## src/rtl/ife_alloc_pkg.sv

```systemverilog
// Shared types and helpers for the core allocator and its per-core trackers.
package ife_alloc_pkg;

  // Per-core availability state.
  typedef enum logic [1:0] {
    BUSY     = 2'd0,
    SETTLE   = 2'd1,
    IDLE     = 2'd2,
    RESERVED = 2'd3
  } trk_state_e;

  // Index width for n cores, never narrower than one bit.
  function automatic int calc_core_w(input int n);
    int w;
    w = 1;
    for (int i = 1; i < 31; i++) begin
      if ((1 << i) < n) w = i + 1;
    end
    return w;
  endfunction

endpackage

```

## src/rtl/ife_core_tracker.sv

```systemverilog
// One core's availability tracker: idle hysteresis plus reservation timeout.
module ife_core_tracker
  import ife_alloc_pkg::*;
#(
  parameter int IDLE_CYCLES  = 2,
  parameter int RESV_TIMEOUT = 16
) (
  input  logic clk,
  input  logic rst_n,
  input  logic busy,
  input  logic reserve,
  output logic is_idle,
  output logic timeout_pulse
);

  localparam int CNT_W  = $clog2(IDLE_CYCLES + 1);
  localparam int TCNT_W = $clog2(RESV_TIMEOUT + 1);

  trk_state_e        state_q, state_d;
  logic [CNT_W-1:0]  cnt_q, cnt_d;
  logic [TCNT_W-1:0] tcnt_q, tcnt_d;
  logic              tout_q, tout_d;
  logic [CNT_W-1:0]  cnt_inc;

  assign cnt_inc = cnt_q + CNT_W'(1);

  // State register; reset forces every core to re-prove quietness.
  always_ff @(posedge clk or negedge rst_n) begin
    if (!rst_n) begin
      state_q <= SETTLE;
      cnt_q   <= '0;
      tcnt_q  <= '0;
      tout_q  <= 1'b0;
    end else begin
      state_q <= state_d;
      cnt_q   <= cnt_d;
      tcnt_q  <= tcnt_d;
      tout_q  <= tout_d;
    end
  end

  // Next-state logic; busy always overrides reservation and timeout.
  always_comb begin
    state_d = state_q;
    cnt_d   = cnt_q;
    tcnt_d  = tcnt_q;
    tout_d  = 1'b0;
    case (state_q)
      BUSY: begin
        if (!busy) begin
          if (IDLE_CYCLES == 1) begin
            state_d = IDLE;
          end else begin
            state_d = SETTLE;
            cnt_d   = CNT_W'(1);
          end
        end
      end
      SETTLE: begin
        if (busy) begin
          state_d = BUSY;
        end else begin
          cnt_d = cnt_inc;
          if (cnt_inc == CNT_W'(IDLE_CYCLES)) state_d = IDLE;
        end
      end
      IDLE: begin
        if (busy) begin
          state_d = BUSY;
        end else if (reserve) begin
          state_d = RESERVED;
          tcnt_d  = '0;
        end
      end
      RESERVED: begin
        if (busy) begin
          state_d = BUSY;
        end else if (tcnt_q == TCNT_W'(RESV_TIMEOUT - 1)) begin
          state_d = IDLE;
          tout_d  = 1'b1;
        end else begin
          tcnt_d = tcnt_q + TCNT_W'(1);
        end
      end
      default: state_d = SETTLE;
    endcase
  end

  // Outputs derived from registered state.
  always_comb begin
    is_idle       = (state_q == IDLE);
    timeout_pulse = tout_q;
  end

endmodule

```

## src/rtl/ife_core_allocator.sv

```systemverilog
// Core availability monitor and round-robin allocator for the dispatch stage.
module ife_core_allocator
  import ife_alloc_pkg::*;
#(
  parameter int NUM_CORES    = 4,
  parameter int IDLE_CYCLES  = 2,
  parameter int RESV_TIMEOUT = 16,
  localparam int CORE_W      = calc_core_w(NUM_CORES),
  localparam int CNT_W       = $clog2(NUM_CORES + 1)
) (
  input  logic                 clk,
  input  logic                 rst_n,
  input  logic [NUM_CORES-1:0] core_busy,
  input  logic [NUM_CORES-1:0] core_enable,
  input  logic                 alloc_req,
  output logic                 alloc_gnt,
  output logic [CORE_W-1:0]    alloc_core_id,
  output logic [NUM_CORES-1:0] core_idle_mask,
  output logic [CNT_W-1:0]     idle_count,
  output logic                 all_busy,
  output logic [NUM_CORES-1:0] resv_timeout
);

  logic [NUM_CORES-1:0] is_idle;
  logic [NUM_CORES-1:0] reserve;
  logic [NUM_CORES-1:0] eligible;

  logic              alloc_gnt_q, alloc_gnt_d;
  logic [CORE_W-1:0] core_id_q, core_id_d;
  logic [CORE_W-1:0] rr_ptr_q, rr_ptr_d;

  logic              found;
  logic [CORE_W-1:0] winner;
  logic [CORE_W-1:0] winner_next;
  logic              grant_fire;
  logic [CNT_W-1:0]  pop;

  genvar gi;
  generate
    for (gi = 0; gi < NUM_CORES; gi++) begin : g_trk
      assign reserve[gi] = grant_fire && (winner == CORE_W'(gi));
      ife_core_tracker #(
        .IDLE_CYCLES  (IDLE_CYCLES),
        .RESV_TIMEOUT (RESV_TIMEOUT)
      ) u_trk (
        .clk           (clk),
        .rst_n         (rst_n),
        .busy          (core_busy[gi]),
        .reserve       (reserve[gi]),
        .is_idle       (is_idle[gi]),
        .timeout_pulse (resv_timeout[gi])
      );
    end
  endgenerate

  assign eligible = is_idle & core_enable;

  // Find the first eligible core at or above the round-robin pointer, wrapping.
  always_comb begin
    int idx;
    found  = 1'b0;
    winner = '0;
    idx    = 0;
    for (int off = 0; off < NUM_CORES; off++) begin
      idx = int'(rr_ptr_q) + off;
      if (idx >= NUM_CORES) idx = idx - NUM_CORES;
      if (!found && eligible[idx]) begin
        found  = 1'b1;
        winner = CORE_W'(idx);
      end
    end
  end

  // Grant decision; a grant in flight blocks the next request for one cycle.
  always_comb begin
    grant_fire  = alloc_req && !alloc_gnt_q && found;
    winner_next = (int'(winner) == NUM_CORES - 1) ? '0 : winner + CORE_W'(1);
    alloc_gnt_d = grant_fire;
    core_id_d   = grant_fire ? winner      : core_id_q;
    rr_ptr_d    = grant_fire ? winner_next : rr_ptr_q;
  end

  // Grant and pointer registers.
  always_ff @(posedge clk or negedge rst_n) begin
    if (!rst_n) begin
      alloc_gnt_q <= 1'b0;
      core_id_q   <= '0;
      rr_ptr_q    <= '0;
    end else begin
      alloc_gnt_q <= alloc_gnt_d;
      core_id_q   <= core_id_d;
      rr_ptr_q    <= rr_ptr_d;
    end
  end

  // Popcount of the qualified idle mask.
  always_comb begin
    pop = '0;
    for (int i = 0; i < NUM_CORES; i++) begin
      pop = pop + CNT_W'(eligible[i]);
    end
  end

  assign alloc_gnt      = alloc_gnt_q;
  assign alloc_core_id  = core_id_q;
  assign core_idle_mask = eligible;
  assign idle_count     = pop;
  assign all_busy       = (eligible == '0);

endmodule
```

## config.mk

```make
export PLATFORM = ihp-sg13g2
export DESIGN_NAME = ife_core_allocator
export DESIGN_NICKNAME = d
export VERILOG_FILES = /design/src/rtl/ife_alloc_pkg.sv /design/src/rtl/ife_core_tracker.sv /design/src/rtl/ife_core_allocator.sv
export SDC_FILE = /design/constraint.sdc
export NUM_CORES = 1
export LEC_CHECK = 0
export BUFFER_PORTS_ARGS = -buffer_cell sg13g2_buf_2
export CORE_ASPECT_RATIO = 0.8
export CORE_MARGIN = 20
export CORE_UTILIZATION = 55
export CTS_BUF_LIST = sg13g2_buf_8
export CTS_CLUSTER_DIAMETER = 50
export DETAILED_ROUTE_END_ITERATION = 10
export PLACE_DENSITY = 0.77
export SETUP_SLACK_MARGIN = 0.05
export SKIP_LAST_GASP = 1
export SLEW_MARGIN = 40
export SYNTH_ARGS = -nofsm -noshare
export SYNTH_HDL_FRONTEND = slang
export SYNTH_SLANG_ARGS = --single-unit
```

## constraint.sdc

```tcl
create_clock -name clk -period 2.4 [get_ports clk]
set_clock_uncertainty 0.05 [all_clocks]
set_input_delay 0.36 -clock clk [delete_from_list [all_inputs] [get_ports clk]]
set_output_delay 0.36 -clock clk [all_outputs]
set_load 0.02 [all_outputs]
```

Word level (Yosys, flattened, before mapping)

Index checks and enable logic that the tools add are counted.

Word-level logic and storage cells: 243
ROM bits: 0
Register bits after elaboration: 45
Memory bits (writable): 0
Latch bits: 0
Memories: 0

Bitwise operators: 1
Add/subtract/negate cells: 19
Reductions and logical operators: 39
Equality and inequality tests: 60
Muxes and demuxes: 97
Shift-type cells: 0
$mul: 0
Magnitude comparators: 8
Div/mod/pow operators: 0

Operators by type and width:

| operator                                                 | count |
|---|---|
| < comparator 32 x 4 -> 1 bit, second input constant      | 4 |
| 2-to-1 mux 32 bit                                        | 4 |
| 2-to-1 mux 5 bit                                         | 16 |
| 2-to-1 mux 2 bit                                         | 37 |
| inequality test 2 bit, second input constant             | 20 |
| one-hot mux 5 bit (2 select lines)                       | 4 |
| inequality test 3 x 2 -> 1 bit, second input constant    | 12 |
| one-hot mux 2 bit (4 select lines)                       | 4 |
| equality test 2 bit, second input constant               | 14 |
| 2-to-1 mux 1 bit                                         | 24 |
| adder 5 x 1 -> 5 bit, second input constant              | 4 |
| equality test 5 x 4 -> 1 bit, second input constant      | 4 |
| AND reduction 5 bit                                      | 4 |
| one-hot mux 2 bit (2 select lines)                       | 4 |
| AND reduction 4 bit                                      | 4 |
| nonzero test 2 bit                                       | 8 |
| equality test 2 x 1 -> 1 bit, second input constant      | 6 |
| AND reduction 3 bit                                      | 4 |
| subtractor 3 x 3 -> 4 bit, second input constant         | 3 |
| adder 2 x 1 -> 2 bit, second input constant              | 5 |
| logical NOT 2 bit                                        | 5 |
| greater-or-equal comparator 3 bit, second input constant | 3 |
| logical AND 1 bit                                        | 9 |
| binary-select mux 1 bit (select 2 bit)                   | 4 |
| other kinds (11)                                         | 18 |

Logic depth before layout (Yosys ltp)

Gate-level depths: netlist (run 1).

Word-level depth: 20
Mapped depth: 10
Depth with buffers taken out: 7

By module

A second synthesis (run 1) with hierarchy kept.

Cell total of the unflattened synthesis: 285
Area total of the unflattened synthesis: 4515.8 um^2

Modules (own cells, without submodules):

| module                                | cells an instance | area an instance (um^2) | instances |
|---|---|---|---|
| ife_core_tracker (g_trk[1].u_trk ...) | 58                | 938.0                   | 2 |
| ife_core_tracker (g_trk[0].u_trk)     | 61                | 985.1                   | 1 |
| ife_core_tracker (g_trk[3].u_trk)     | 58                | 952.5                   | 1 |
| ife_core_allocator                    | 50                | 702.1                   | 1 |

Worst setup path after synthesis (run 1)

OpenSTA, ideal clock, no wires.

Kind: input-to-output
Start point: input port core_enable[2]
End point: output port idle_count[1]
Arrival time: 1.149 ns
Data required time: 1.990 ns
Path slack: 0.841 ns
Path buffers: 0
Stages on the path: 3
Path through: nand3_1 -> nor4_1 -> nor3_1

Word-level cells in the longest chain between the ends: 3

RTL lines:

| element              | line                      | text |
|---|---|---|
| from (decl)          | ife_core_allocator.sv:14  | `input logic [NUM_CORES-1:0] core_enable,` |
| AND 4 bit            | ife_core_allocator.sv:56  | `assign eligible = is_idle & core_enable;` |
| adder 2 x 1 -> 3 bit | ife_core_allocator.sv:100 | `pop = pop + CNT_W'(eligible[i]);` |
| adder 3 x 1 -> 3 bit | ife_core_allocator.sv:100 |  |
| to (decl)            | ife_core_allocator.sv:19  | `output logic [CNT_W-1:0] idle_count,` |

No other way between the ends.

Worst setup path after layout (run 1)

Start point: register g_trk[1].u_trk.state_q[0]
End point: register g_trk[1].u_trk.tcnt_q[3]

Word-level cells in the longest chain between the ends: 19
Elaborated cells between the ends (all ways): 39

RTL lines:

| element                                                                  | line                                               | text |
|---|---|---|
| from (decl)                                                              | ife_core_tracker.sv:19                             | `trk_state_e state_q, state_d;` |
| from (signal assigned)                                                   | ife_core_tracker.sv:35                             | `state_q <= state_d;` |
| equality test 2 bit                                                      | ife_core_tracker.sv:48, ife_core_tracker.sv:91     |  |
| AND 4 bit                                                                | ife_core_allocator.sv:56                           |  |
| binary-select mux 1 bit (select 2 bit)                                   | ife_core_allocator.sv:67                           | `if (!found && eligible[idx]) begin` |
| 2-to-1 mux 1 bit (implied by the code) (2 in a row)                      | ife_core_allocator.sv:67                           |  |
| 2-to-1 mux 1 bit                                                         | ife_core_allocator.sv:67                           |  |
| logical NOT 1 bit                                                        | ife_core_allocator.sv:67                           |  |
| logical AND 1 bit                                                        | ife_core_allocator.sv:67                           |  |
| 2-to-1 mux 1 bit                                                         | ife_core_allocator.sv:67                           |  |
| [2 not listed]                                                           | --                                                 |  |
| 2-to-1 mux 1 bit                                                         | ife_core_allocator.sv:67                           |  |
| logical NOT 1 bit                                                        | ife_core_allocator.sv:67                           |  |
| logical AND 1 bit                                                        | ife_core_allocator.sv:67                           |  |
| 2-to-1 mux 2 bit / 2-to-1 mux 1 bit (equally long branches)              | ife_core_allocator.sv:67                           |  |
| equality test 2 x 1 -> 1 bit / logical AND 1 bit (equally long branches) | ife_core_allocator.sv:41, ife_core_allocator.sv:76 |  |
| logical AND 1 bit                                                        | ife_core_allocator.sv:41                           | `assign reserve[gi] = grant_fire && (winner == CORE_W'(gi));` |
| inequality test 2 x 1 -> 1 bit (no line)                                 | --                                                 |  |
| AND reduction 5 bit (no line)                                            | --                                                 |  |
| to (signal assigned)                                                     | ife_core_tracker.sv:37                             | `tcnt_q <= tcnt_d;` |
| to (decl)                                                                | ife_core_tracker.sv:21                             | `logic [TCNT_W-1:0] tcnt_q, tcnt_d;` |

Several ways; a longest one is shown, not always the timed one. The select of a mux whose other input is x is not followed.
A chain may end at the register's enable or synchronous reset.

==> impl_metrics.ini, run 1 <==
[finish]
drive_above_1_share = 0.134
final_nets = 330
most-common-layout-cells = dfrbpq_1 (45), o21ai_1 (31), nor2_1 (31)
antenna_cells = 0
syn_to_final_growth_pct = 7.69
mostFrequentLayoutCell = dfrbpq_1

[pwr]
clkPwrFrac = 0.185
pwr-share-seq = 0.588
p_leak_nw = 201
power_switching_uw = 666
cellPowerDensity_nw_per_um2 = 529
pwr-share-comb = 0.227
vdd_drop_max_mv = 4.56
swShare = 0.261
cell_internal_pwr_mw = 1.89

[route]
via_per_inst = 6.26
num_vias = 2002
wl_um = 7370
drt-pass1-iter-count = 4
wl_per_cell_um = 23.0
first_iter_violations = 133
drc_errors = 0
detail-route-antenna-nets = 0

[setup_path]
cp_data_required_time_ps = 2400
worstSetupStartpointType = flip-flop
path_class = flip-flop to flip-flop
worst_setup_path_end_kind = flip-flop
worstPathArrival_ps = 1780
path_max_fanout = 7
rr_worst_depth = 7

[sta]
hold_viol = 0
max_freq_ghz = 0.563
slew_headroom = 0.816
holdWs_ps = 225
rsz0062_at_grt = no
fin_crit_ps = 1780
setup_ws_ps = 625
drv_slew = 0
fin_crit_sh = 0.740
final-setup-viol-count = 0
worst_pin_slew_ps = 462
drv_fanout = 0
finalSetupTns_ps = 0

[floorplanning]
fp.dieArea_um2 = 17000
rows = 20
io_pins = 26
die_x_um = 141
tap_cells = 0
core_um2 = 7620
die_h_um = 121
start_util = 0.589

[logic_synthesis]
synthCells = 285
synth_cell_types = 34
synth_warnings = 1
syn_area_per_cell_um2 = 15.7
synth_seq_cells = 45
yosysSeqAreaShare = 0.492
synth_area_um2 = 4490
syn-num-nets = 296
synth_ff_type = dfrbpq_1

[run]
max_cap_violations = 0

[clock_tree]
cts.clk_slew.worst_paths_ps = 30
cts_root_buffer = buf_8
post_cts_resized = 0
cts_setup_buffers = 0
cts_buffer_depth = 2
numClockSinks = 45
cts_buffers = 9
insertion_delay_ps = 180
htreeDepth = 3
cts_hold_buffers = 0
cts_tree = done

[grt]
grt_max_degree = 9
grt_pass1_vias = 1980
antenna_found_initial = 0
gr-total-overflow = 0
grt_usage = 0.0631
grt_pass1_wl_um = 11800

[place]
place_ws_ps = 495
dp_hpwl_um = 5510
port_buffers = 25
routabilityCongestion = 0.470

[worst_hold_path]
hold_depth = 2
hold_path.class = flip-flop to flip-flop

[run_status]
status = completed
## per-layer routing
metal | wire [um] | up-vias | global-route usage
Metal2 | 4100 | 872 | 0.166
Metal4 | 249 | 0 | 0.000849
Metal5 | 0 | - | 0
Metal1 | - | 1081 | -
Metal3 | 3020 | 49 | 0.0953
## through the flow
step / util / instances / power [mW] / cell area (um2)
2_1_floorplan: - / 285 / 1.97 / 4490
3_5_place_dp: 0.604 / 308 / 2.09 / 4600
6_report: 0.634 / 320 / 2.55 / 4830
5_1_grt: 0.634 / 320 / 2.68 / 4830
3_3_place_gp: 0.604 / 308 / 2.06 / 4600
4_1_cts: 0.634 / 320 / 2.56 / 4830
## flip-flops by register name, summed over array words and instances, names as in the netlist
register and cells:
alloc_core_id 2, alloc_gnt 1, g_trk.u_trk.cnt_q 8, g_trk.u_trk.state_q 8, g_trk.u_trk.tcnt_q 20, g_trk.u_trk.timeout_pulse 4
rr_ptr_q 2
## synthesized netlist by cell type, drive strengths merged, types with 9 or more instances
| master | instances | area share |
|---|---|---|
| o21ai | 31 | 0.063 |
| dfrbpq | 45 | 0.49 |
| inv | 27 | 0.035 |
| nor2 | 31 | 0.050 |
| buf | 12 | 0.041 |
| nand2 | 17 | 0.028 |
| a21oi | 32 | 0.067 |
| nor2b | 15 | 0.030 |
| nand4 | 9 | 0.022 |
| nor3 | 9 | 0.018 |
## area by class of cell
class | instances | area [um2]
fill | 379 | 2790
sequential | 45 | 2200
multi-input combinational | 201 | 1940
timing repair buffer | 35 | 299
clock buffer | 9 | 212
inverter | 27 | 156
clock inverter | 3 | 16.3
## kinds of logic after synthesis
kind of cell / synth area share
AND/OR/NAND/NOR: 0.238
AO/OA/AOI/OAI: 0.149
flip-flops: 0.492
buffers and inverters: 0.0756
multiplexers: 0.0328
XOR/XNOR: 0.0129
## worst paths after layout
check | to | slack, ps | from
setup / recovery | g_trk[1].u_trk.tcnt_q[3]$_DFFE_PN0P_ | 620 | g_trk[1].u_trk.state_q[0]$_DFFE_PN1P_
hold / removal | g_trk[2].u_trk.tcnt_q[4]$_DFFE_PN0P_ | 220 | g_trk[2].u_trk.tcnt_q[4]$_DFFE_PN0P_
setup reg to reg | g_trk[1].u_trk.tcnt_q[3]$_DFFE_PN0P_ | 620 | g_trk[1].u_trk.state_q[0]$_DFFE_PN1P_
hold reg to reg | g_trk[2].u_trk.tcnt_q[4]$_DFFE_PN0P_ | 220 | g_trk[2].u_trk.tcnt_q[4]$_DFFE_PN0P_
max in group asynchronous | g_trk[3].u_trk.cnt_q[1]$_DFFE_PN0P_ | 1390 | rst_n
min in group asynchronous | g_trk[0].u_trk.tcnt_q[4]$_DFFE_PN0P_ | 370 | rst_n
## critical path, cell delays in order (launching register included)
cell and delay (ps):
dfrbpq_1 250, nand3_1 270, inv_2 100, nor2_1 50
a221oi_1 410, nand3b_1 300, o21ai_1 150, o21ai_1 60
## power by group through the flow
stage / registers, mW / logic [mW] / clock network [mW]
floorplan: 1.48 / 0.485 / 0
global placement: 1.50 / 0.559 / 0
detailed placement: 1.51 / 0.577 / 0
CTS: 1.50 / 0.582 / 0.476
global route: 1.53 / 0.652 / 0.502
finish: 1.50 / 0.580 / 0.471
(Power assumes the default switching activity.)
==> run 2: changes to the inputs <==
--- a/config.mk
+++ b/config.mk
@@ -8,11 +8,11 @@
 export BUFFER_PORTS_ARGS = -buffer_cell sg13g2_buf_2
 export CORE_ASPECT_RATIO = 0.8
 export CORE_MARGIN = 20
-export CORE_UTILIZATION = 55
+export CORE_UTILIZATION = 54
 export CTS_BUF_LIST = sg13g2_buf_8
 export CTS_CLUSTER_DIAMETER = 50
 export DETAILED_ROUTE_END_ITERATION = 10
-export PLACE_DENSITY = 0.77
+export PLACE_DENSITY = 0.79
 export SETUP_SLACK_MARGIN = 0.05
 export SKIP_LAST_GASP = 1
 export SLEW_MARGIN = 40
==> constraint.sdc (replaced) <==
create_clock -name clk -period 1.56 [get_ports clk]
set_clock_uncertainty 0.05 [all_clocks]
set_input_delay 0.234 -clock clk [delete_from_list [all_inputs] [get_ports clk]]
set_output_delay 0.234 -clock clk [all_outputs]
set_load 0.02 [all_outputs]
==> impl_metrics.ini, run 2 (synthesized netlist as in run 1, its figures left out) <==
[run_status]
status = completed

[finish]
regMostFlops = g_trk.u_trk.tcnt_q
syn_to_final_growth_pct = 11.4
final_nets = 346
mostFrequentLayoutCell = dfrbpq_1
postLayoutCellArea_um2 = 5000
antenna_cells = 0
largestRegisters = g_trk.u_trk.tcnt_q: 20 flops, g_trk.u_trk.cnt_q: 8 flops, g_trk.u_trk.state_q: 8 flops
drive_above_1_share = 0.158
most-common-layout-cells = dfrbpq_1 (44), o21ai_1 (31), nor2_1 (31)
largest_reg_flops = 20
fin_cells = 336
final_core_util = 0.652

[place]
dp.cells = 318
placed_cell_area_um2 = 4680
routabilityCongestion = 0.476
dp_hpwl_um = 5690
port_buffers = 25

[grt]
antenna_found_initial = 0
grt_max_degree = 9
gr-total-overflow = 0
grt_usage = 0.0610
grt_pass1_vias = 2010
grt_pass1_wl_um = 11800

[sta]
hold_viol = 0
finalSetupTns_ps = 0
worst_pin_slew_ps = 223
slew_headroom = 0.911
final-setup-viol-count = 0
drv_fanout = 0
max_freq_ghz = 0.720
fin_crit_ps = 1390
rsz0062_at_grt = no
fin_crit_sh = 0.891
drv_slew = 0

[route]
num_vias = 2094
wl_per_cell_um = 22.0
drc_errors = 0
drt-pass1-iter-count = 4
wl_um = 7390
via_per_inst = 6.23
first_iter_violations = 107
detail-route-antenna-nets = 0

[clock_tree]
cts.clk_slew.worst_paths_ps = 30
cts_tree = done
cts_buffer_depth = 2
htreeDepth = 3
cts_root_buffer = buf_8
cts_buffers = 9
insertion_delay_ps = 170
numClockSinks = 45
cts_hold_buffers = 0

[pwr]
p_leak_nw = 192
total_power_mw = 3.97
vdd_drop_max_mv = 9.94
cellPowerDensity_nw_per_um2 = 795

[floorplanning]
start_util = 0.586
core_um2 = 7660
die_x_um = 142
rows = 20
die_h_um = 122
io_pins = 26
tap_cells = 0
fp.dieArea_um2 = 17200

[setup_path]
path_max_fanout = 5
worst_setup_path_end_kind = output pin
worstPathArrival_ps = 1110
cp_data_required_time_ps = 1280
reg2reg_slack_ps = 180
worstSetupStartpointType = flip-flop
path_class = flip-flop to output pin

[worst_hold_path]
hold_path.class = input port to flip-flop

[run]
max_cap_violations = 0
-- run 2: timing repair --
action / 4_1_cts / 5_1_grt
endpoints found under the setup margin: 6 / 21
cloned: 0 / 0
pin swaps: 1 / 3
resized for setup: 0 / 5
setup buffers: 1 / 5
-- run 2: per-stage QoR --
stage               hold slack (ps)  worst slack, ps
CTS                             160             55.6
detailed placement              220            -15.2
floorplan                       206              176
global route                    171             57.8
global placement                217             19.7
finish                          170              171
-- run 2: critical path: stages (launching register included) --
cell and delay [ps]:
dfrbpq_2 210, nand3_1 90, buf_4 100, buf_1 90
o21ai_1 100, a21oi_1 80, nor3_1 120, buf_2 130
-- run 2: area by class of cell --
type	count	area, um2
clock inverters	3	16.3
fillers	390	2660
multi-input cells	201	1950
inverters	27	158
clock buffers	9	212
repair buffers	51	450
flip-flops and latches	45	2210
-- run 2: layer usage --
metal,wire length [um],part of all wire,global-route usage,up-vias
Metal5,0,0,0,-
Metal4,246,0.033,0.00112,0
Metal3,3160,0.43,0.0948,57
Metal2,3980,0.54,0.156,923
Metal1,-,-,-,1114
-- run 2: power by group --
group / switching (mW) / internal (mW)
Combinational: 0.549 / 0.421
Clock: 0.282 / 0.429
Sequential: 0.206 / 2.09
Total: 1.04 / 2.94
-- run 2: final timing paths --
check	cells after the start	to	from
max	7	idle_count[1]	g_trk[1].u_trk.state_q[1]$_DFFE_PN0P_
min	2	g_trk[2].u_trk.state_q[1]$_DFFE_PN0P_	core_busy[2]
min in group asynchronous	1	g_trk[0].u_trk.timeout_pulse$_DFF_PN0_	rst_n
max reg2reg	7	g_trk[3].u_trk.tcnt_q[1]$_DFFE_PN0P_	g_trk[3].u_trk.state_q[1]$_DFFE_PN0P_
min reg2reg	2	g_trk[2].u_trk.tcnt_q[4]$_DFFE_PN0P_	g_trk[2].u_trk.tcnt_q[4]$_DFFE_PN0P_
max in group asynchronous	3	g_trk[2].u_trk.tcnt_q[3]$_DFFE_PN0P_	rst_n
==> run 3: changes to the inputs <==
--- a/config.mk
+++ b/config.mk
@@ -18,4 +18,5 @@
 export SLEW_MARGIN = 40
 export SYNTH_ARGS = -nofsm -noshare
 export SYNTH_HDL_FRONTEND = slang
+export SYNTH_HIERARCHICAL = 1
 export SYNTH_SLANG_ARGS = --single-unit
==> impl_metrics.ini, run 3 <==
[finish]
drive_above_1_share = 0.214
multi_input_area_um2 = 2170
final_nets = 371
antenna_cells = 0
regMostFlops = g_trk.u_trk/tcnt_q
regArea_um2 = 2210
fillers = 375
largest_reg_flops = 20
mostFrequentLayoutCell = dfrbpq_1
syn_to_final_growth_pct = 18.3
most-common-layout-cells = dfrbpq_1 (42), buf_1 (41), o21ai_1 (29)
largestRegisters = g_trk.u_trk/tcnt_q: 20 flops, g_trk.u_trk/cnt_q: 8 flops, g_trk.u_trk/state_q: 8 flops

[route]
wl_um = 7680
detail-route-antenna-nets = 0
wl_per_cell_um = 21.1
drc_errors = 0
num_vias = 2198
drt-pass1-iter-count = 4
first_iter_violations = 122
via_per_inst = 6.04

[worst_hold_path]
hold_path.class = input port to flip-flop
hold_depth = 2

[floorplanning]
die_h_um = 122
core_um2 = 7690
die_x_um = 142
tap_cells = 0
rows = 20
fp.dieArea_um2 = 17300
start_util = 0.587
io_pins = 26

[logic_synthesis]
synth_common_cells = dfrbpq_1 (45), o21ai_1 (29), a21oi_1 (24)
yosysSeqAreaShare = 0.488
synth_top_area_frac = 0.488
synth_warnings = 7
synthCells = 285
syn-num-nets = 296
synth_area_um2 = 4520
synth_cell_types = 33
synth_ff_type = dfrbpq_1
yosys-top-cells-area = dfrbpq_1 (49%), o21ai_1 (5.8%), a21oi_1 (4.8%)
syn_area_per_cell_um2 = 15.8
synth.most_common_cell = dfrbpq_1
synth_seq_cells = 45
yosysTopAreaCell = dfrbpq_1

[setup_path]
path_class = flip-flop to flip-flop
worstPathArrival_ps = 1520
critical_path.endpoint = g_trk[0].u_trk/tcnt_q[1]$_DFFE_PN0P_
cp_data_required_time_ps = 1570
worst_setup_path_end_kind = flip-flop
rr_startpoint = g_trk[0].u_trk/state_q[0]$_DFFE_PN1P_
rr_worst_depth = 13
path_max_fanout = 4
reg2reg_slack_ps = 50
r2r_end = g_trk[0].u_trk/tcnt_q[1]$_DFFE_PN0P_
startpoint = g_trk[0].u_trk/state_q[0]$_DFFE_PN1P_
worstSetupStartpointType = flip-flop

[sta]
worst_pin_slew_ps = 229
max_freq_ghz = 0.662
drv_fanout = 0
slew_headroom = 0.909
final-setup-viol-count = 0
finalSetupTns_ps = 0
holdWs_ps = 169
fin_crit_ps = 1510
drv_slew = 0
fin_crit_sh = 0.969
rsz0062_at_grt = yes
hold_viol = 0

[grt]
grt_pass1_wl_um = 12200
grt_pass1_vias = 2157
grt_usage = 0.0627
gr-total-overflow = 0
grt_max_degree = 9
antenna_found_initial = 0

[clock_tree]
insertion_delay_ps = 180
cts_root_buffer = buf_8
cts_hold_buffers = 0
cts_buffers = 9
numClockSinks = 45
cts_buffer_depth = 2
cts.clk_slew.worst_paths_ps = 30
cts_tree = done
htreeDepth = 3

[place]
dp_hpwl_um = 5760
routabilityCongestion = 0.468
port_buffers = 25

[run_status]
status = completed

[run]
max_cap_violations = 0

[pwr]
total_power_mw = 4.05
p_leak_nw = 180
vdd_drop_max_mv = 12.6
cellPowerDensity_nw_per_um2 = 758
==> run 3: how the worst min path moves through the flow <==
stage	slack (ps)	to	from
after floorplan	200	g_trk[1].u_trk/tcnt_q[4]$_DFFE_PN0P_	g_trk[1].u_trk/tcnt_q[4]$_DFFE_PN0P_
after global placement	210	g_trk[2].u_trk/tcnt_q[4]$_DFFE_PN0P_	g_trk[2].u_trk/tcnt_q[4]$_DFFE_PN0P_
after detailed placement	210	g_trk[1].u_trk/tcnt_q[4]$_DFFE_PN0P_	g_trk[1].u_trk/tcnt_q[4]$_DFFE_PN0P_
after CTS	160	g_trk[2].u_trk/state_q[1]$_DFFE_PN0P_	core_busy[2]
after global routing	160	g_trk[2].u_trk/state_q[1]$_DFFE_PN0P_	core_busy[2]
final	170	g_trk[2].u_trk/state_q[1]$_DFFE_PN0P_	core_busy[2]
==> run 3: timing repair <==
item | CTS | global route
endpoints found under the setup margin | 5 | 18
pin swaps | 0 | 12
gates resized for setup | 2 | 16
endpoints found under the hold margin | 0 | 0
setup buffers | 0 | 12
==> run 3: final cells by class <==
class | count | share of cell area
Sequential cell | 45 | 0.414
Multi-Input combinational cell | 213 | 0.407
Timing Repair Buffer | 69 | 0.106
Clock buffer | 9 | 0.0397
Inverter | 22 | 0.0278
Clock inverter | 6 | 0.00611
==> run 3: metal layers <==
metal	routed length, um	up-vias	global-route usage
Metal3	3230	41	0.0975
Metal1	-	1185	-
Metal2	4230	972	0.161
Metal5	0	-	0
Metal4	213	0	0.000556
==> run 3: logic make-up after synthesis <==
logic type | count (synthesis) | share of synthesized area
flip-flops | 45 | 0.488
multiplexers | 3 | 0.0121
XOR/XNOR | 4 | 0.0129
AND/OR/NAND/NOR | 139 | 0.298
AO/OA/AOI/OAI | 67 | 0.145
buffers and inverters | 27 | 0.0438
==> run 3: critical path: stages (launching register included) <==
cell	delay [ps]
dfrbpq_2	190
inv_2	30
nor2_2	80
nand2_2	100
inv_4	50
mux2_1	100
a221oi_1	90
buf_1	100
buf_2	100
nor3_2	110
inv_2	70
a21oi_2	100
nand3_1	100
a21o_1	130
==> run 3: power breakdown <==
group	switching, mW	total, mW	internal (mW)
Clock	0.291	0.726	0.435
Sequential	0.205	2.28	2.07
Combinational	0.566	1.05	0.481
==> run 3: metrics by stage <==
stage	cells	instance area (um2)	util	setup slack, ps
floorplan	285	4580	-	-43.5
global placement	337	4950	0.643	21.2
detailed placement	337	4950	0.643	-10.3
CTS	352	5200	0.676	69.1
global route	364	5340	0.695	-58.5
finish	364	5340	0.695	48.6
